### config.mk
export PLATFORM = asap7
export DESIGN_NAME = coeff_assembler
export DESIGN_NICKNAME = d
export VERILOG_FILES = /design/src/rtl/cavlc_pkg.sv /design/src/rtl/coeff_assembler_level_store.sv /design/src/rtl/coeff_assembler.sv
export SDC_FILE = /design/constraint.sdc
export NUM_CORES = 1
export LEC_CHECK = 0
export ABC_AREA = 1
export BUFFER_PORTS_ARGS = -buffer_cell BUFx2_ASAP7_75t_R
export CORE_MARGIN = 1.5
export CORE_UTILIZATION = 50
export CORNER = BC
export DETAILED_ROUTE_END_ITERATION = 10
export GPL_TIMING_DRIVEN = 0
export HOLD_SLACK_MARGIN = 15.0
export PLACE_DENSITY = 0.72
export SKIP_CTS_REPAIR_TIMING = 1
export SLEW_MARGIN = 10
export SYNTH_ARGS = -nofsm -noshare
export SYNTH_HDL_FRONTEND = slang
export SYNTH_SLANG_ARGS = --single-unit
### constraint.sdc
# times in ps, capacitances in fF
create_clock -name Clk -period 516 [get_ports Clk]
set_input_delay 0 -clock Clk [delete_from_list [all_inputs] [get_ports Clk]]
set_output_delay 0 -clock Clk [all_outputs]
set_load 1 [all_outputs]
### src/rtl/cavlc_pkg.sv
// Shared types and constants for the CAVLC coefficient assembly path.
package cavlc_pkg;

    localparam int MAX_COEFF = 16;
    localparam int LEVEL_W   = 13;

    typedef logic signed [LEVEL_W-1:0] level_t;

    typedef enum logic [1:0] {
        IDLE,
        COLLECT,
        PLACE,
        OUTPUT
    } state_t;

    // MaxNumCoeff values by block type
    localparam logic [4:0] MNC_CHROMA_DC = 5'd4;
    localparam logic [4:0] MNC_AC        = 5'd15;
    localparam logic [4:0] MNC_LUMA      = 5'd16;

endpackage

### src/rtl/coeff_assembler_level_store.sv
// Small register file holding decoded levels in reverse scan order.
// Write port plus combinational read; synchronous clear wipes every entry.
module level_store
    import cavlc_pkg::*;
#(
    parameter int DEPTH = 16,
    parameter int WIDTH = 13,
    parameter int AW    = $clog2(DEPTH)
) (
    input  logic             i_clk,
    input  logic             i_clr,
    input  logic             i_we,
    input  logic [AW-1:0]    i_wr_addr,
    input  logic [WIDTH-1:0] i_wr_data,
    input  logic [AW-1:0]    i_rd_addr,
    output logic [WIDTH-1:0] o_rd_data
);

    logic [WIDTH-1:0] r_mem [DEPTH];

    genvar gi;
    generate
        for (gi = 0; gi < DEPTH; gi++) begin : g_entry
            always_ff @(posedge i_clk) begin
                if (i_clr) begin
                    r_mem[gi] <= '0;
                end else if (i_we && (i_wr_addr == AW'(gi))) begin
                    r_mem[gi] <= i_wr_data;
                end
            end
        end
    endgenerate

    assign o_rd_data = r_mem[i_rd_addr];

endmodule

### src/rtl/coeff_assembler.sv
// Collects CAVLC levels and total_zeros, places each level at its scan position
// using run_before values, and presents the 16-entry block over valid/ready.
module coeff_assembler
    import cavlc_pkg::*;
#(
    parameter int MAX_COEFF = cavlc_pkg::MAX_COEFF,
    parameter int LEVEL_W   = cavlc_pkg::LEVEL_W
) (
    input  logic                           Clk,
    input  logic                           Reset,
    input  logic                           Start,
    input  logic [4:0]                     TotalCoeff,
    input  logic [4:0]                     MaxNumCoeff,
    input  logic                           LevelWrReq,
    input  logic signed [LEVEL_W-1:0]      LevelIn,
    input  logic                           TotalZerosValid,
    input  logic [3:0]                     TotalZeros,
    input  logic                           RunValid,
    input  logic [3:0]                     RunBefore,
    output logic                           RunReady,
    output logic [MAX_COEFF*LEVEL_W-1:0]   CoeffOut,
    output logic                           BlockValid,
    input  logic                           BlockReady,
    output logic                           Busy,
    output logic                           Error
);

    localparam int         AW    = $clog2(MAX_COEFF);
    localparam logic [5:0] MAXC6 = 6'(MAX_COEFF);

    state_t r_state, w_state_next;
    logic [4:0] r_num_coef, w_num_coef_next;
    logic [4:0] r_max, w_max_next;
    logic [4:0] r_lvl_cnt, w_lvl_cnt_next;
    logic       r_tz_seen, w_tz_seen_next;
    logic [3:0] r_tz, w_tz_next;
    logic [4:0] r_i, w_i_next;
    logic [3:0] r_zeros_left, w_zeros_left_next;
    logic [5:0] r_pos, w_pos_next;
    logic       r_error, w_error_next;
    logic signed [LEVEL_W-1:0] r_coeff [MAX_COEFF];
    logic signed [LEVEL_W-1:0] w_coeff_next [MAX_COEFF];

    logic               w_we, w_store_clr, w_clr_any, w_run_needed, w_run_ready;
    logic [3:0]         w_run;
    logic [5:0]         w_sum;
    logic [LEVEL_W-1:0] w_rd_data;

    assign w_clr_any = Reset || w_store_clr;

    level_store #(.DEPTH(MAX_COEFF), .WIDTH(LEVEL_W)) u_level_store (
        .i_clk     (Clk),
        .i_clr     (w_clr_any),
        .i_we      (w_we),
        .i_wr_addr (r_lvl_cnt[AW-1:0]),
        .i_wr_data (LevelIn),
        .i_rd_addr (r_i[AW-1:0]),
        .o_rd_data (w_rd_data)
    );

    assign w_sum        = {1'b0, r_num_coef} + {2'b00, r_tz};
    assign w_run_needed = (r_i < (r_num_coef - 5'd1)) && (r_zeros_left != 4'd0);

    always_comb begin
        w_state_next      = r_state;
        w_num_coef_next   = r_num_coef;
        w_max_next        = r_max;
        w_lvl_cnt_next    = r_lvl_cnt;
        w_tz_seen_next    = r_tz_seen;
        w_tz_next         = r_tz;
        w_i_next          = r_i;
        w_zeros_left_next = r_zeros_left;
        w_pos_next        = r_pos;
        w_error_next      = r_error;
        w_coeff_next      = r_coeff;
        w_we              = 1'b0;
        w_store_clr       = 1'b0;
        w_run_ready       = 1'b0;
        w_run             = '0;

        case (r_state)
            IDLE: begin
                if (Start) begin
                    w_num_coef_next = TotalCoeff;
                    w_max_next      = MaxNumCoeff;
                    w_lvl_cnt_next  = '0;
                    w_tz_seen_next  = 1'b0;
                    w_tz_next       = '0;
                    w_i_next        = '0;
                    w_error_next    = 1'b0;
                    w_store_clr     = 1'b1;
                    w_coeff_next    = '{default: '0};
                    w_state_next    = (TotalCoeff == 5'd0) ? OUTPUT : COLLECT;
                end
            end

            COLLECT: begin
                // A level beyond the announced count is dropped, never stored.
                if (LevelWrReq) begin
                    if ((r_lvl_cnt == r_num_coef) || ({1'b0, r_lvl_cnt} >= MAXC6)) begin
                        w_error_next = 1'b1;
                    end else begin
                        w_we           = 1'b1;
                        w_lvl_cnt_next = r_lvl_cnt + 5'd1;
                    end
                end
                if ((r_lvl_cnt == r_num_coef) && r_tz_seen) begin
                    if (w_sum > {1'b0, r_max}) begin
                        w_error_next = 1'b1;
                        w_state_next = OUTPUT;
                    end else begin
                        w_state_next      = PLACE;
                        w_i_next          = '0;
                        w_zeros_left_next = r_tz;
                        w_pos_next        = w_sum - 6'd1;
                    end
                end else if (TotalZerosValid) begin
                    w_tz_next      = TotalZeros;
                    w_tz_seen_next = 1'b1;
                end
            end

            PLACE: begin
                w_run_ready = w_run_needed;
                if (!w_run_needed || RunValid) begin
                    if (r_pos < MAXC6) begin
                        w_coeff_next[r_pos[AW-1:0]] = w_rd_data;
                    end
                    w_run = w_run_needed ? RunBefore : 4'd0;
                    if (w_run > r_zeros_left) begin
                        w_error_next = 1'b1;
                        w_run        = r_zeros_left;
                    end
                    w_pos_next        = r_pos - 6'(w_run) - 6'd1;
                    w_zeros_left_next = r_zeros_left - w_run;
                    w_i_next          = r_i + 5'd1;
                    if (r_i == (r_num_coef - 5'd1)) begin
                        w_state_next = OUTPUT;
                    end
                end
            end

            OUTPUT: begin
                if (BlockReady) begin
                    w_state_next = IDLE;
                end
            end

            default: w_state_next = IDLE;
        endcase
    end

    always_ff @(posedge Clk) begin
        if (Reset) begin
            r_state      <= IDLE;
            r_num_coef   <= '0;
            r_max        <= '0;
            r_lvl_cnt    <= '0;
            r_tz_seen    <= 1'b0;
            r_tz         <= '0;
            r_i          <= '0;
            r_zeros_left <= '0;
            r_pos        <= '0;
            r_error      <= 1'b0;
            r_coeff      <= '{default: '0};
        end else begin
            r_state      <= w_state_next;
            r_num_coef   <= w_num_coef_next;
            r_max        <= w_max_next;
            r_lvl_cnt    <= w_lvl_cnt_next;
            r_tz_seen    <= w_tz_seen_next;
            r_tz         <= w_tz_next;
            r_i          <= w_i_next;
            r_zeros_left <= w_zeros_left_next;
            r_pos        <= w_pos_next;
            r_error      <= w_error_next;
            r_coeff      <= w_coeff_next;
        end
    end

    genvar gi;
    generate
        for (gi = 0; gi < MAX_COEFF; gi++) begin : g_pack
            assign CoeffOut[gi*LEVEL_W +: LEVEL_W] = r_coeff[gi];
        end
    endgenerate

    assign RunReady   = w_run_ready;
    assign BlockValid = (r_state == OUTPUT);
    assign Busy       = (r_state != IDLE);
    assign Error      = r_error;

endmodule

# [Word level (Yosys, flattened, before mapping)]
# Memory sizes are Yosys's and may differ from the RTL's. A register that Yosys moved wholly into a read port is not among the register bits.
# Cells that the tools add are included.
[word_totals] register_bits=246 latchBits=0 mem_bits_rw=208 romBits=0 in_bits=38 word_cells=255 n_memories=1
[mem_list] memory="u_level_store.r_mem" words=16 width=13 read_ports=1 rd_clocked_by_memory_dff=1 wr=16 line="coeff_assembler_level_store.sv:19" rtl="logic [WIDTH-1:0] r_mem [DEPTH];"
[op_classes] addsub=8 mul=0 div=0 order_cmp=7 n_eq_ne=32 shift=0 muxes=124 bitwise=17 reduce_logical=40
[op_table] cell="$mux W208" count=3
[op_table] cell="$pmux W208 S2" count=1
[op_table] cell="$mux W13" count=17
[op_table] cell="$bwmux W208" count=1
[op_table] cell="$mux W1" count=66
[op_table] cell="$demux W13 S4" count=1
[op_table] cell="$mux W4" count=12
[op_table] cell="$eq A4 B4 Y1 const B" count=8
[op_table] cell="$mux W5" count=6
[op_table] cell="$ne A2 B2 Y1 const B" count=11
[op_table] cell="$reduce_and A4 Y1" count=5
[op_table] cell="$logic_and A1 B1 Y1" count=19
[op_table] cell="$mux W6" count=3
[op_table] cell="$eq A4 B3 Y1 const B" count=4
[op_table] cell="$or A1 B1 Y1" count=16
[op_table] cell="$pmux W4 S2" count=2
[op_table] cell="$pmux W5 S3" count=1
[op_table] cell="$mux W2" count=6
[op_table] cell="$pmux W6 S2" count=1
[op_table] cell="$sub A6 B1 Y6 const B" count=2
[op_table] cell="$add A5 B1 Y5 const B" count=2
[op_table] cell="$eq A5 B5 Y1" count=2
[op_table] cell="$ge A5 B5 Y1 const B" count=2
[op_table] cell="$pmux W5 S2" count=1
[op_table] cell="28 further kinds" count=36

# [Depth between registers and ports, before layout]
# Gate-level depths: netlist of the first run.
[depth] ltp_word=12 depth_mapped=25 depth_no_buf=24

# [Cells and area by module]
# A second synthesis of the first run with hierarchy kept.
[hier_totals] cells_unflattened=2478 hier_area_um2=328.983
[modules_own_cells] module="coeff_assembler" instances=1 cells_per_inst=1525 area_per_inst_um2=180.413
[modules_own_cells] module="level_store" instances=1 cells_per_inst=953 area_per_inst_um2=148.570

# [Least setup slack after synthesis of the first run]
# No wires, ideal clock.
[synth_timing] path_kind="register to register" startpoint="register r_num_coef[2]" endpoint="register r_pos[4]" arrival_ps=418.4 slack_ps=82.2 path_stages_with_launch=25 path_buffers=0 synth_period_minus_slack_ps=433.8 cell_sequence="DFFHQNx1 INVx1 NOR2x2 NOR2x1 OAI21x1 NAND2x1 AOI21x1 NAND2x1 NAND2x1 OAI21x1 INVx1 OAI21x1 INVx1 OAI21x1 NOR2x1 AO21x1 OR2x2 FAx1 NOR2x1 INVx1 OAI21x1 AOI21x1 NAND2x1 AO21x1 AOI21x1"
[synth_between] elab_chain_cells=12 elab_cells_between_ends=25
[synth_rtl] item="start, declared" line="coeff_assembler.sv:32" rtl="logic [4:0] r_num_coef, w_num_coef_next;"
[synth_rtl] item="start signal, assigned" line="coeff_assembler.sv:168" rtl="r_num_coef <= w_num_coef_next;"
[synth_rtl] item="$sub A5 B1 Y5" line="coeff_assembler.sv:62" rtl="assign w_run_needed = (r_i < (r_num_coef - 5'd1)) && (r_zeros_left != 4'd0);"
[synth_rtl] item="$lt A5 B5 Y1" line="coeff_assembler.sv:62"
[synth_rtl] item="$logic_and A1 B1 Y1" line="coeff_assembler.sv:62"
[synth_rtl] item="$mux W4" line="coeff_assembler.sv:129" rtl="w_run = w_run_needed ? RunBefore : 4'd0;"
[synth_rtl] item="$gt A4 B4 Y1" line="coeff_assembler.sv:130" rtl="if (w_run > r_zeros_left) begin"
[synth_rtl] item="$mux W4" line="coeff_assembler.sv:130"
[synth_rtl] item="$mux W4" line="coeff_assembler.sv:125" rtl="if (!w_run_needed || RunValid) begin"
[synth_rtl] item="$mux W4" line="coeff_assembler.sv:81" rtl="case (r_state)"
[synth_rtl] item="$sub A6 B4 Y6" line="coeff_assembler.sv:134" rtl="w_pos_next = r_pos - 6'(w_run) - 6'd1;"
[synth_rtl] item="$sub A6 B1 Y6" line="coeff_assembler.sv:134"
[synth_rtl] item="$mux W6" line="coeff_assembler.sv:125"
[synth_rtl] item="$pmux W6 S2" line="coeff_assembler.sv:81"
[synth_rtl] item="end signal, assigned" line="coeff_assembler.sv:175" rtl="r_pos <= w_pos_next;"
[synth_rtl] item="end, declared" line="coeff_assembler.sv:39" rtl="logic [5:0] r_pos, w_pos_next;"
# Parallel ways exist; a longest one is shown, timed or not. The select of a mux whose other input is x is not followed.
# A chain may end at the register's enable or synchronous reset.

# [Worst setup path after layout of the first run]
[layout_timing] startpoint="register r_num_coef[0]" endpoint="register r_zeros_left[0]"
[layout_between] elab_chain_cells=11 elab_cells_between_ends=21
[layout_rtl] item="$sub A5 B1 Y5" line="coeff_assembler.sv:62"
[layout_rtl] item="$lt A5 B5 Y1" line="coeff_assembler.sv:62"
[layout_rtl] item="$logic_and A1 B1 Y1" line="coeff_assembler.sv:62"
[layout_rtl] item="$mux W4" line="coeff_assembler.sv:129"
[layout_rtl] item="$gt A4 B4 Y1" line="coeff_assembler.sv:130"
[layout_rtl] item="$mux W4" line="coeff_assembler.sv:130"
[layout_rtl] item="$mux W4" line="coeff_assembler.sv:125"
[layout_rtl] item="$mux W4" line="coeff_assembler.sv:81"
[layout_rtl] item="$sub A4 B4 Y4" line="coeff_assembler.sv:135" rtl="w_zeros_left_next = r_zeros_left - w_run;"
[layout_rtl] item="$mux W4" line="coeff_assembler.sv:125"
[layout_rtl] item="$pmux W4 S2" line="coeff_assembler.sv:81"
[layout_rtl] item="end signal, assigned" line="coeff_assembler.sv:174" rtl="r_zeros_left <= w_zeros_left_next;"
[layout_rtl] item="end, declared" line="coeff_assembler.sv:38" rtl="logic [3:0] r_zeros_left, w_zeros_left_next;"
# Parallel ways exist; a longest one is shown, timed or not. The select of a mux whose other input is x is not followed.

==> results of run 1 <==
layout make-up:
cell class	instances	share of cell area
Buffer	227	0.0502
Clock buffer	37	0.0279
Clock inverter	6	0.00312
Inverter	512	0.0628
Multi-Input combinational cell	1290	0.368
Sequential cell	458	0.371
Tap cell	182	0.0147
Timing Repair Buffer	505	0.102
worst min-delay path, stage by stage:
cell and delay (ps):
BUFx2_ASAP7_75t_R 10, BUFx2_ASAP7_75t_R 16, BUFx2_ASAP7_75t_R 15, NAND2x1_ASAP7_75t_R 9, NAND2x1_ASAP7_75t_R 14, AOI21x1_ASAP7_75t_R 8, OAI21x1_ASAP7_75t_R 11, AOI21x1_ASAP7_75t_R 7
OAI21x1_ASAP7_75t_R 10, AOI21x1_ASAP7_75t_R 7
cells by family (layout without fill, tap and decap cells):
kind of cell / Yosys count / in the layout / synth area share
compound gates: 1078 / 1078 / 0.360
buf+inv: 739 / 1287 / 0.133
flops: 458 / 458 / 0.436
simple gates: 196 / 196 / 0.0630
fa+ha+maj: 8 / 8 / 0.00461
xor+xnor: 8 / 8 / 0.00423
flip-flops by register name, summed over array words and instances (netlist names), named ones only:
name / cells
CoeffOut: 208
Error: 1
r_i: 5
r_lvl_cnt: 5
r_max: 5
r_num_coef: 5
r_pos: 6
r_state: 2
r_tz: 4
r_tz_seen: 1
r_zeros_left: 4
u_level_store.r_mem: 208
worst max-delay path by stage:
stage	slack, ps	from	to
2_1_floorplan	82	r_num_coef[2]	r_pos[4]
3_3_place_gp	50	r_num_coef[2]	r_pos[4]
3_5_place_dp	44	r_num_coef[2]	r_pos[4]
4_1_cts	46	r_num_coef[2]	r_pos[4]
5_1_grt	22	r_num_coef[0]	r_zeros_left[0]
6_report	35	r_num_coef[0]	r_zeros_left[0]
layer usage:
layer | up-vias | global-route usage | wire length, µm
M1 | 9599 | - | -
M2 | 13700 | 0.291 | 2980
M3 | 2272 | 0.274 | 4390
M4 | 297 | 0.0378 | 1310
M5 | 4 | 0.0263 | 348
M6 | 0 | 0 | 0
M7 | - | 0 | 0
layout by cell type (no fill, tap or decap), drive strengths merged:
master,netlist,final
NOR2,55,55
AND2,20,20
CKINVDC,0,2
OA21,37,37
FA,5,5
AND3,39,39
INV,512,516
XNOR2,1,1
OR5,2,2
AO32,213,213
NAND3,10,10
MAJ,3,3
BUF,227,769
AO22,5,5
OR4,2,2
AOI211,16,16
OA211,216,216
AO21,545,545
NOR3,3,3
AND4,2,2
OAI21,23,23
OR2,1,1
AOI21,23,23
NAND2,62,62
DFFHQN,458,458
XOR2,7,7
power groups by stage:
stage | sequential, mW | clock (mW) | combinational [mW]
4_1_cts | 2.04 | 1.05 | 3.45
3_3_place_gp | 2.08 | 0 | 3.40
3_5_place_dp | 2.09 | 0 | 3.44
2_1_floorplan | 2.07 | 0 | 2.74
5_1_grt | 2.05 | 1.09 | 3.68
6_report | 2.03 | 1.05 | 3.55
through the flow:
step,area (µm²),setup WS [ps]
2_1_floorplan,307,82.2
3_3_place_gp,330,49.8
3_5_place_dp,330,44.2
4_1_cts,341,45.6
5_1_grt,360,22.0
6_report,360,34.8
==> run_results.csv, run 1 <==
group,metric,value,unit
power_and_ir_drop,net_switching_power_of_the_design,2.47,mW
logic_synthesis,ys_ff_latch,458,
drt,initial_detailed_routing_violation_count,825,
power_and_ir_drop,intPower,4.17,mW
critical_path,crit_path_top_delay_cell,"FAx1_ASAP7_75t_R",
layout,syn_to_final_growth,17.4,%
critical_path,path_cells,"BUFx6f -> INVx1 -> NAND2x1 -> FAx1 -> INVx1 -> FAx1 -> INVx1 -> FAx1 -> AND2x2 -> MAJx2 -> INVx1 -> AND3x1 -> NOR2x1 -> NOR2x1 -> INVx1 -> AO21x1 -> NOR2x1 -> INVx1 -> BUFx2 -> AO21x1 -> OA21x2 -> BUFx2",
logic_synthesis,yosysWarnings,1,
critical_path,rr_endpoint,"r_zeros_left[0]",
job,reported_max_cap_violation_count,0,
power_and_ir_drop,power_density,18400,nW/µm²
die,ios,250,
clocking,clkTransAtPathRegs,20,ps
drt,post-route-drc-count,0,
power_and_ir_drop,sequentialPowerShare,0.307,
logic_synthesis,synth.top_cell.area_share,0.436,
power_and_ir_drop,power_leakage,221,nW
power_and_ir_drop,comb_power_share,0.534,
clocking,max-clock-path-buffers,3,
logic_synthesis,synth-seq-area-share,0.436,
grt,grt_start_max_net_pins,26,
logic_synthesis,ys_flop_type,"DFFHQNx1_ASAP7_75t_R",
critical_path,cp_slowest_stage_delay,74,ps
hold_path,worst_hold_path_type,"in -> reg",
place,routabilityCongestion,0.615,
timing,fin_crit,481,ps
critical_path,timing.rr.start,"r_num_coef[0]",
logic_synthesis,post_synth_main_area_contributors,"DFFHQNx1_ASAP7_75t_R 44%, AO21x1_ASAP7_75t_R 16%, OA211x2_ASAP7_75t_R 8.2%",
critical_path,critical_path_class,"reg -> reg",
grt,overflow,0,
clocking,cts_buffers,25,
place,detailedPlacementHpwl,6.57,mm
die,die_h,27.8,µm
timing,clock-skew-final,12.4,ps
hold_path,worst_hold_path.num_cells,10,
layout,final_cells,3217,
hold_path,endpoint_of_the_worst_hold_path,"r_pos[5]",
logic_synthesis,mappedNetlistNets,2530,
critical_path,ff2ff_path_depth,22,
die,core-area,608,µm²
drt,route.detailed.wl_per_inst,2.81,µm
critical_path,setup.worst_path.end_class,"flop",
layout,finish.net_count,3062,
drt,via_count,25900,
logic_synthesis,synth_area,307,µm²
grt,first_global_vias,21400,
logic_synthesis,synth_cells,2487,
logic_synthesis,synth.lib_cells_used.distinct,35,
layout,utilization,0.592,
critical_path,rrSetupSlack,35,ps
die,floorplan.initialDensity,0.505,
power_and_ir_drop,vdd.ir_drop.worst,5.26,mV
logic_synthesis,yosysMostFrequentCell,"AO21x1_ASAP7_75t_R",
drt,vias_per_cell,8.05,
power_and_ir_drop,clkPwrFrac,0.159,
drt,route.final.wire_length,9.03,mm
power_and_ir_drop,sw_frac_of_total,0.372,
clocking,tritoncts,"done",
critical_path,crit_path_start_kind,"flop",
timing,max-slew-margin-rel,0.710,
layout,final_layout_size_suffix_gt1_frac,0.358,
timing,grt_setup_unrepaired,"false",
clocking,clock_tree.htree_level_count,1,
timing,worst_hold_slack,17.1,ps
timing,final_max_slew_viol_count,0,
run_status,status,"finished, final reports clean",
place,numPortBuffers,248,
logic_synthesis,synthArstFlopShare,0,
layout,multi_input_logic_area,132,µm²
hold_path,min-delay-start,"RunBefore[2]",
critical_path,crit_family,"buffers and inverters",
drt,final_antenna_net_count,0,
logic_synthesis,ys_top_cells_by_count,"545 x AO21x1_ASAP7_75t_R, 502 x INVx1_ASAP7_75t_R, 458 x DFFHQNx1_ASAP7_75t_R",
layout,antenna-diode-count,0,
timing,max_clock_freq,2080,MHz
clocking,clockRootBuffer,"BUFx8_ASAP7_75t_R",
critical_path,timing.critical_path.mode_cell,"INVx1_ASAP7_75t_R",
timing,post-route-period-util,0.932,
critical_path,worst_ep_required_time,584,ps
layout,seqCellArea,134,µm²
grt,groute.usage.overall,0.130,
critical_path,worstPathArrival,549,ps
drt,first_pass_iters,6,
logic_synthesis,synth_area_leader_cell,"DFFHQNx1_ASAP7_75t_R",
grt,wire_length_of_the_first_global_routing_pass,12.5,mm
timing,hold_violations,0,
critical_path,timing.critical_path.fanout_max,10,
timing,fin_setup_tns,0,ps
clocking,cts.sinks,458,
clocking,clk_latency,77,ps
timing,setup_violations,0,
timing,max_slew.worst_pin.slew,92.7,ps
critical_path,critical_path_depth,22,
logic_synthesis,synth_area_per_cell,0.123,µm²
place,dp_cells,2917,
critical_path,cp.buffers_inverters,9,
die,die-width,27.8,µm
die,rows,91,
layout,fillers,3066,
die,die-area,771,µm²
power_and_ir_drop,totalPowerFinal,6.64,mW
Note: power is estimated with default switching activity, not from simulation.
==> inputs of run 2 (changes only) <==
--- a/config.mk
+++ b/config.mk
@@ -6,10 +6,11 @@
 export NUM_CORES = 1
 export LEC_CHECK = 0
 export ABC_AREA = 1
-export BUFFER_PORTS_ARGS = -buffer_cell BUFx2_ASAP7_75t_R
+export BUFFER_PORTS_ARGS = -buffer_cell BUFx4_ASAP7_75t_R
 export CORE_MARGIN = 1.5
 export CORE_UTILIZATION = 50
 export CORNER = BC
+export CTS_CLUSTER_DIAMETER = 25
 export DETAILED_ROUTE_END_ITERATION = 10
 export GPL_TIMING_DRIVEN = 0
 export HOLD_SLACK_MARGIN = 15.0
@@ -18,4 +19,6 @@
 export SLEW_MARGIN = 10
 export SYNTH_ARGS = -nofsm -noshare
 export SYNTH_HDL_FRONTEND = slang
+export SYNTH_HIERARCHICAL = 1
+export SYNTH_MINIMUM_KEEP_SIZE = 0
 export SYNTH_SLANG_ARGS = --single-unit
==> run_results.csv, run 2 <==
group,metric,value,unit
run_status,status,"finished, final reports clean",
layout,final_common_cell,"DFFHQNx1_ASAP7_75t_R",
critical_path,ff2ff_path_depth,25,
timing,max_clock_freq,2200,MHz
layout,finish.net_count,3021,
power_and_ir_drop,power_density,11300,nW/µm²
drt,via_count,24500,
critical_path,worstPathArrival,520,ps
timing,max_slew.worst_pin.slew,68.8,ps
layout,final_layout_size_suffix_gt1_frac,0.406,
power_and_ir_drop,sw_frac_of_total,0.395,
logic_synthesis,ys_flop_type,"DFFHQNx1_ASAP7_75t_R",
drt,post-route-drc-count,0,
hold_path,endpoint_of_the_worst_hold_path,"r_zeros_left[3]",
clocking,max-clock-path-buffers,3,
critical_path,rr_endpoint,"r_pos[4]",
grt,groute.usage.overall,0.121,
drt,wl_m2,3.39,mm
drt,first_pass_iters,4,
hold_path,worst_hold_path.num_cells,10,
layout,fillers,3284,
timing,final_max_slew_viol_count,0,
timing,worst_slack,61.0,ps
timing,fin_setup_tns,0,ps
critical_path,rrSetupSlack,61,ps
die,die_h,28.7,µm
die,floorplan.initialDensity,0.506,
logic_synthesis,ys_top_cells_by_count,"454 x DFFHQNx1_ASAP7_75t_R, 389 x AND2x2_ASAP7_75t_R, 318 x INVx1_ASAP7_75t_R",
place,detailedPlacementHpwl,6.64,mm
drt,initial_detailed_routing_violation_count,538,
critical_path,worst_ep_required_time,581,ps
drt,routed-wl-m4,943,µm
logic_synthesis,synth.top_cell.area_share,0.402,
timing,max-slew-margin-rel,0.785,
clocking,cts.sinks,454,
logic_synthesis,synth_area_leader_cell,"DFFHQNx1_ASAP7_75t_R",
logic_synthesis,mappedNetlistNets,2521,
timing,worst_hold_slack,13.8,ps
logic_synthesis,yosysWarnings,33,
die,ios,250,
logic_synthesis,synth.lib_cells_used.distinct,44,
power_and_ir_drop,intPower,2.66,mW
die,core-area,650,µm²
clocking,clkTransAtPathRegs,19,ps
place,pre_cts_slack,77.5,ps
power_and_ir_drop,comb_power_share,0.435,
drt,m3RoutedLength,4.41,mm
critical_path,critical_path_class,"reg -> reg",
critical_path,timing.critical_path.fanout_max,10,
drt,route.final.wire_length,8.96,mm
die,die-width,28.7,µm
timing,clock-skew-final,11.8,ps
logic_synthesis,synth_area,329,µm²
timing,post-route-period-util,0.882,
place,routabilityCongestion,0.594,
logic_synthesis,post_synth_main_area_contributors,"DFFHQNx1_ASAP7_75t_R 40%, AND2x2_ASAP7_75t_R 10%, OAI22x1_ASAP7_75t_R 9.2%",
clocking,tritoncts,"done",
timing,hold_violations,0,
layout,syn_to_final_growth,18.2,%
logic_synthesis,ys_ff_latch,454,
layout,antenna-diode-count,0,
grt,first_global_vias,20400,
logic_synthesis,synth_cells,2478,
hold_path,worst_hold_path_type,"in -> reg",
critical_path,setup.worst_path.end_class,"flop",
drt,route.detailed.wl_per_inst,2.77,µm
critical_path,timing.rr.start,"r_num_coef[1]",
drt,final_antenna_net_count,0,
critical_path,crit_path_start_kind,"flop",
logic_synthesis,yosysMostFrequentCell,"DFFHQNx1_ASAP7_75t_R",
clocking,clk_latency,76,ps
power_and_ir_drop,power_leakage,263,nW
job,reported_max_cap_violation_count,0,
grt,overflow,0,
die,rows,94,
power_and_ir_drop,vdd.ir_drop.worst,3.97,mV
drt,vias_per_cell,7.57,
layout,utilization,0.599,
clocking,clockRootBuffer,"BUFx8_ASAP7_75t_R",
power_and_ir_drop,clkPwrFrac,0.242,
clocking,cts_buffers,25,
clocking,clock_tree.htree_level_count,1,
die,die-area,821,µm²
grt,grt_start_max_net_pins,26,
logic_synthesis,synth-seq-area-share,0.402,
logic_synthesis,synthArstFlopShare,0,
timing,fin_crit,455,ps
hold_path,min-delay-start,"RunBefore[3]",
layout,layout_common_cells,"454 x DFFHQNx1_ASAP7_75t_R, 389 x AND2x2_ASAP7_75t_R, 332 x BUFx2_ASAP7_75t_R, 318 x INVx1_ASAP7_75t_R, 252 x BUFx4_ASAP7_75t_R",
place,dp_cells,2963,
timing,setup_violations,0,
timing,grt_setup_unrepaired,"false",
layout,final_cells,3232,
power_and_ir_drop,sequentialPowerShare,0.323,
grt,wire_length_of_the_first_global_routing_pass,12.6,mm
logic_synthesis,synth_area_per_cell,0.133,µm²
power_and_ir_drop,net_switching_power_of_the_design,1.74,mW
place,numPortBuffers,249,
[run 2: per-layer routing]
metal,part of all wire,track usage
M3,0.49,0.252
M7,0,0
M2,0.38,0.292
M4,0.11,0.0258
M6,0,0
M5,0.025,0.0165
[run 2: layout make-up]
class,count,area (µm²),share of cell area
clock inverters,12,1.34,0.00345
plain buffers,195,19.6,0.0504
inverters,327,14.6,0.0375
clock buffers,33,9.86,0.0253
repair buffers,473,41.7,0.107
well taps,236,6.88,0.0177
multi-input cells,1502,162,0.418
flip-flops and latches,454,132,0.340
[run 2: how the worst max path moves through the flow]
stage                  startpoint        to  slack [ps]  depth (start not counted)
floorplan           r_num_coef[1]  r_pos[3]         108                         22
CTS                 r_num_coef[1]  r_pos[3]          71                         22
global route        r_num_coef[3]  r_pos[4]          45                         24
detailed placement  r_num_coef[1]  r_pos[3]          77                         22
global placement    r_num_coef[1]  r_pos[3]          84                         22
finish              r_num_coef[1]  r_pos[4]          61                         25
[run 2: logic make-up (layout without fill, tap and decap cells)]
logic type / count (synthesis) / count (layout) / synth area share
compound gates: 814 / 814 / 0.292
xor+xnor: 8 / 8 / 0.00390
fa+ha+maj: 5 / 5 / 0.00310
buf+inv: 522 / 1040 / 0.104
flops: 454 / 454 / 0.402
simple gates: 675 / 675 / 0.195
[run 2: metrics by stage]
step / instance area, µm² / total power, mW
6_report: 389 / 4.40
2_1_floorplan: 329 / 3.03
3_3_place_gp: 361 / 3.28
5_1_grt: 389 / 4.50
4_1_cts: 372 / 4.32
3_5_place_dp: 361 / 3.29
[run 2: critical path: stages (launching register included)]
cell and delay [ps]:
DFFHQNx1_ASAP7_75t_R 47, BUFx6f_ASAP7_75t_R 22, NAND2x2_ASAP7_75t_R 17, NOR2x2_ASAP7_75t_R 17, AOI21x1_ASAP7_75t_R 19, NOR2x1_ASAP7_75t_R 15
AOI21x1_ASAP7_75t_R 13, OAI21x1_ASAP7_75t_R 14, NOR2x2_ASAP7_75t_R 13, BUFx12f_ASAP7_75t_R 17, NAND3x2_ASAP7_75t_R 10, NAND2x2_ASAP7_75t_R 11
NOR2x1_ASAP7_75t_R 14, AOI21x1_ASAP7_75t_R 32, NOR2x1_ASAP7_75t_R 13, AO21x1_ASAP7_75t_R 21, AND2x4_ASAP7_75t_R 18, FAx1_ASAP7_75t_R 19
INVx1_ASAP7_75t_R 17, AO21x1_ASAP7_75t_R 22, INVx1_ASAP7_75t_R 10, AOI21x1_ASAP7_75t_R 13, NOR2x1_ASAP7_75t_R 11, OAI21x1_ASAP7_75t_R 8
AOI21x1_ASAP7_75t_R 9, BUFx2_ASAP7_75t_R 15
[run 2: power groups by stage]
stage	logic, mW	clock network (mW)	registers [mW]
floorplan	1.57	0	1.46
global placement	1.81	0	1.47
detailed placement	1.82	0	1.47
CTS	1.83	1.07	1.42
global route	1.98	1.10	1.42
finish	1.92	1.07	1.42
==> inputs of run 3 (changes only) <==
--- a/config.mk
+++ b/config.mk
@@ -7,14 +7,16 @@
 export LEC_CHECK = 0
 export ABC_AREA = 1
 export BUFFER_PORTS_ARGS = -buffer_cell BUFx4_ASAP7_75t_R
+export CELL_PAD_IN_SITES_DETAIL_PLACEMENT = 2
+export CELL_PAD_IN_SITES_GLOBAL_PLACEMENT = 2
 export CORE_MARGIN = 1.5
-export CORE_UTILIZATION = 50
+export CORE_UTILIZATION = 40
 export CORNER = BC
 export CTS_CLUSTER_DIAMETER = 25
 export DETAILED_ROUTE_END_ITERATION = 10
 export GPL_TIMING_DRIVEN = 0
 export HOLD_SLACK_MARGIN = 15.0
-export PLACE_DENSITY = 0.72
+export PLACE_DENSITY = 0.83
 export SKIP_CTS_REPAIR_TIMING = 1
 export SLEW_MARGIN = 10
 export SYNTH_ARGS = -nofsm -noshare
==> constraint.sdc (replaced) <==
# times in ps, capacitances in fF
create_clock -name Clk -period 516 [get_ports Clk]
set_input_delay 0 -clock Clk [delete_from_list [all_inputs] [get_ports Clk]]
set_output_delay 0 -clock Clk [all_outputs]
set_load 5 [all_outputs]
==> run_results.csv, run 3 (synthesis results as in run 2) <==
group,metric,value,unit
clocking,max-clock-path-buffers,3,
layout,final_common_cell,"DFFHQNx1_ASAP7_75t_R",
timing,post-route-period-util,0.925,
layout,final_cells,3269,
layout,finish.net_count,3029,
layout,fillers,5163,
job,reported_max_cap_violation_count,0,
layout,syn_to_final_growth,19.1,%
drt,final_antenna_net_count,0,
grt,first_global_vias,22500,
grt,grt_start_max_net_pins,25,
clocking,clockRootBuffer,"BUFx8_ASAP7_75t_R",
power_and_ir_drop,sequentialPowerShare,0.310,
timing,setup_violations,0,
die,die-area,1000,µm²
critical_path,setup.worst_path.end_class,"flop",
power_and_ir_drop,power_density,11700,nW/µm²
critical_path,timing.critical_path.fanout_max,10,
drt,post-route-drc-count,0,
critical_path,critical_path_class,"reg -> reg",
power_and_ir_drop,comb_power_share,0.433,
power_and_ir_drop,sw_frac_of_total,0.397,
power_and_ir_drop,power_leakage,265,nW
drt,routed-wl-m4,835,µm
critical_path,worst_ep_required_time,582,ps
place,routabilityCongestion,0.583,
place,detailedPlacementHpwl,7.66,mm
timing,worst_hold_slack,18.1,ps
power_and_ir_drop,intPower,2.77,mW
critical_path,cp_slowest_stage_delay,55,ps
hold_path,worst_hold_path_type,"in -> reg",
drt,first_pass_iters,5,
power_and_ir_drop,net_switching_power_of_the_design,1.82,mW
die,ios,250,
drt,route.detailed.wl_per_inst,3.28,µm
timing,final_max_slew_viol_count,0,
place,dp_cells,2990,
power_and_ir_drop,vdd.ir_drop.worst,4.15,mV
clocking,clock_tree.htree_level_count,1,
timing,clock-skew-final,12.1,ps
layout,antenna-diode-count,0,
drt,via_count,25100,
critical_path,worstPathArrival,543,ps
critical_path,timing.critical_path.mode_cell,"INVx1_ASAP7_75t_R",
critical_path,crit_path_top_delay_cell,"FAx1_ASAP7_75t_R",
critical_path,path_cells,"BUFx6f -> INVx1 -> NAND2x1 -> FAx1 -> INVx1 -> FAx1 -> INVx1 -> FAx1 -> INVx1 -> AO22x1 -> OA21x2 -> OA21x2 -> AO21x1 -> AND3x1 -> BUFx2 -> INVx1 -> BUFx2 -> AO21x1 -> AOI21x1 -> BUFx2",
drt,initial_detailed_routing_violation_count,372,
layout,multi_input_logic_area,162,µm²
layout,final_layout_size_suffix_gt1_frac,0.408,
timing,max_slew.worst_pin.slew,75.0,ps
timing,max_clock_freq,2100,MHz
die,die-width,31.7,µm
drt,route.final.wire_length,10.7,mm
run_status,status,"finished, final reports clean",
critical_path,crit_path_start_kind,"flop",
timing,fin_setup_tns,0,ps
die,core-area,811,µm²
timing,hold_violations,0,
layout,seqCellArea,132,µm²
clocking,cts_buffers,26,
grt,overflow,0,
timing,grt_setup_unrepaired,"false",
hold_path,min-delay-start,"LevelIn[11]",
timing,fin_crit,477,ps
place,numPortBuffers,249,
clocking,clk_latency,78,ps
die,die_h,31.7,µm
power_and_ir_drop,clkPwrFrac,0.257,
layout,utilization,0.483,
layout,layout_common_cells,"454 x DFFHQNx1_ASAP7_75t_R, 389 x AND2x2_ASAP7_75t_R, 342 x BUFx2_ASAP7_75t_R, 318 x INVx1_ASAP7_75t_R, 252 x BUFx4_ASAP7_75t_R",
drt,wl_m2,4.13,mm
timing,max-slew-margin-rel,0.766,
drt,m3RoutedLength,5.52,mm
critical_path,cp.buffers_inverters,9,
clocking,tritoncts,"done",
critical_path,timing.rr.start,"r_num_coef[0]",
critical_path,cp-startpoint,"r_num_coef[0]",
grt,groute.usage.overall,0.115,
drt,vias_per_cell,7.69,
die,floorplan.initialDensity,0.405,
critical_path,crit_family,"buffers and inverters",
grt,wire_length_of_the_first_global_routing_pass,14.3,mm
clocking,clkTransAtPathRegs,15,ps
die,rows,105,
clocking,cts.sinks,454,
==> run 3: power by group through the flow <==
stage | Clock (mW) | Sequential [mW] | Combinational (mW)
final | 1.18 | 1.42 | 1.99
after floorplan | 0 | 1.46 | 1.58
after CTS | 1.18 | 1.42 | 1.88
after detailed placement | 0 | 1.47 | 1.88
after global routing | 1.22 | 1.42 | 2.05
after global placement | 0 | 1.47 | 1.85
==> run 3: final timing paths <==
| kind | endpoint | slack [ps] | depth (start not counted) |
|---|---|---|---|
| setup reg to reg | r_zeros_left[3] | 39 | 20 |
| hold / removal | u_level_store/r_mem[8][11] | 18 | 8 |
| hold reg to reg | u_level_store/r_mem[10][6] | 33 | 1 |
| setup / recovery | r_zeros_left[3] | 39 | 20 |
==> run 3: worst register-to-register path, stage by stage, from the launching register on <==
cell and delay [ps]:
DFFHQNx1_ASAP7_75t_R 47, BUFx6f_ASAP7_75t_R 22, INVx1_ASAP7_75t_R 19, NAND2x1_ASAP7_75t_R 12
FAx1_ASAP7_75t_R 17, INVx1_ASAP7_75t_R 16, FAx1_ASAP7_75t_R 25, INVx1_ASAP7_75t_R 15
FAx1_ASAP7_75t_R 55, INVx1_ASAP7_75t_R 27, AO22x1_ASAP7_75t_R 23, OA21x2_ASAP7_75t_R 17
OA21x2_ASAP7_75t_R 19, AO21x1_ASAP7_75t_R 19, AND3x1_ASAP7_75t_R 20, BUFx2_ASAP7_75t_R 25
INVx1_ASAP7_75t_R 15, BUFx2_ASAP7_75t_R 28, AO21x1_ASAP7_75t_R 23, AOI21x1_ASAP7_75t_R 9
BUFx2_ASAP7_75t_R 14
==> run 3: per-layer routing <==
metal / track usage / part of all wire / vias up
M1: - / - / 9182
M4: 0.0222 / 0.078 / 154
M6: 0 / 0 / 0
M5: 0.0133 / 0.020 / 0
M2: 0.266 / 0.39 / 14600
M7: 0 / 0 / -
M3: 0.250 / 0.52 / 1224
==> run 3: final cells by class <==
cell class / count / area share
flip-flops and latches: 454 / 0.338
well taps: 263 / 0.0196
clock buffers: 42 / 0.0304
inverters: 327 / 0.0372
multi-input cells: 1502 / 0.415
clock inverters: 6 / 0.00223
plain buffers: 195 / 0.0501
repair buffers: 480 / 0.108
==> run 3: through the flow <==
step / setup slack (ps) / area, µm² / power [mW]
floorplan: 108 / 329 / 3.04
global placement: 75.1 / 362 / 3.32
detailed placement: 73.9 / 362 / 3.35
CTS: 63.7 / 375 / 4.49
global route: 26.3 / 392 / 4.70
finish: 38.7 / 392 / 4.59
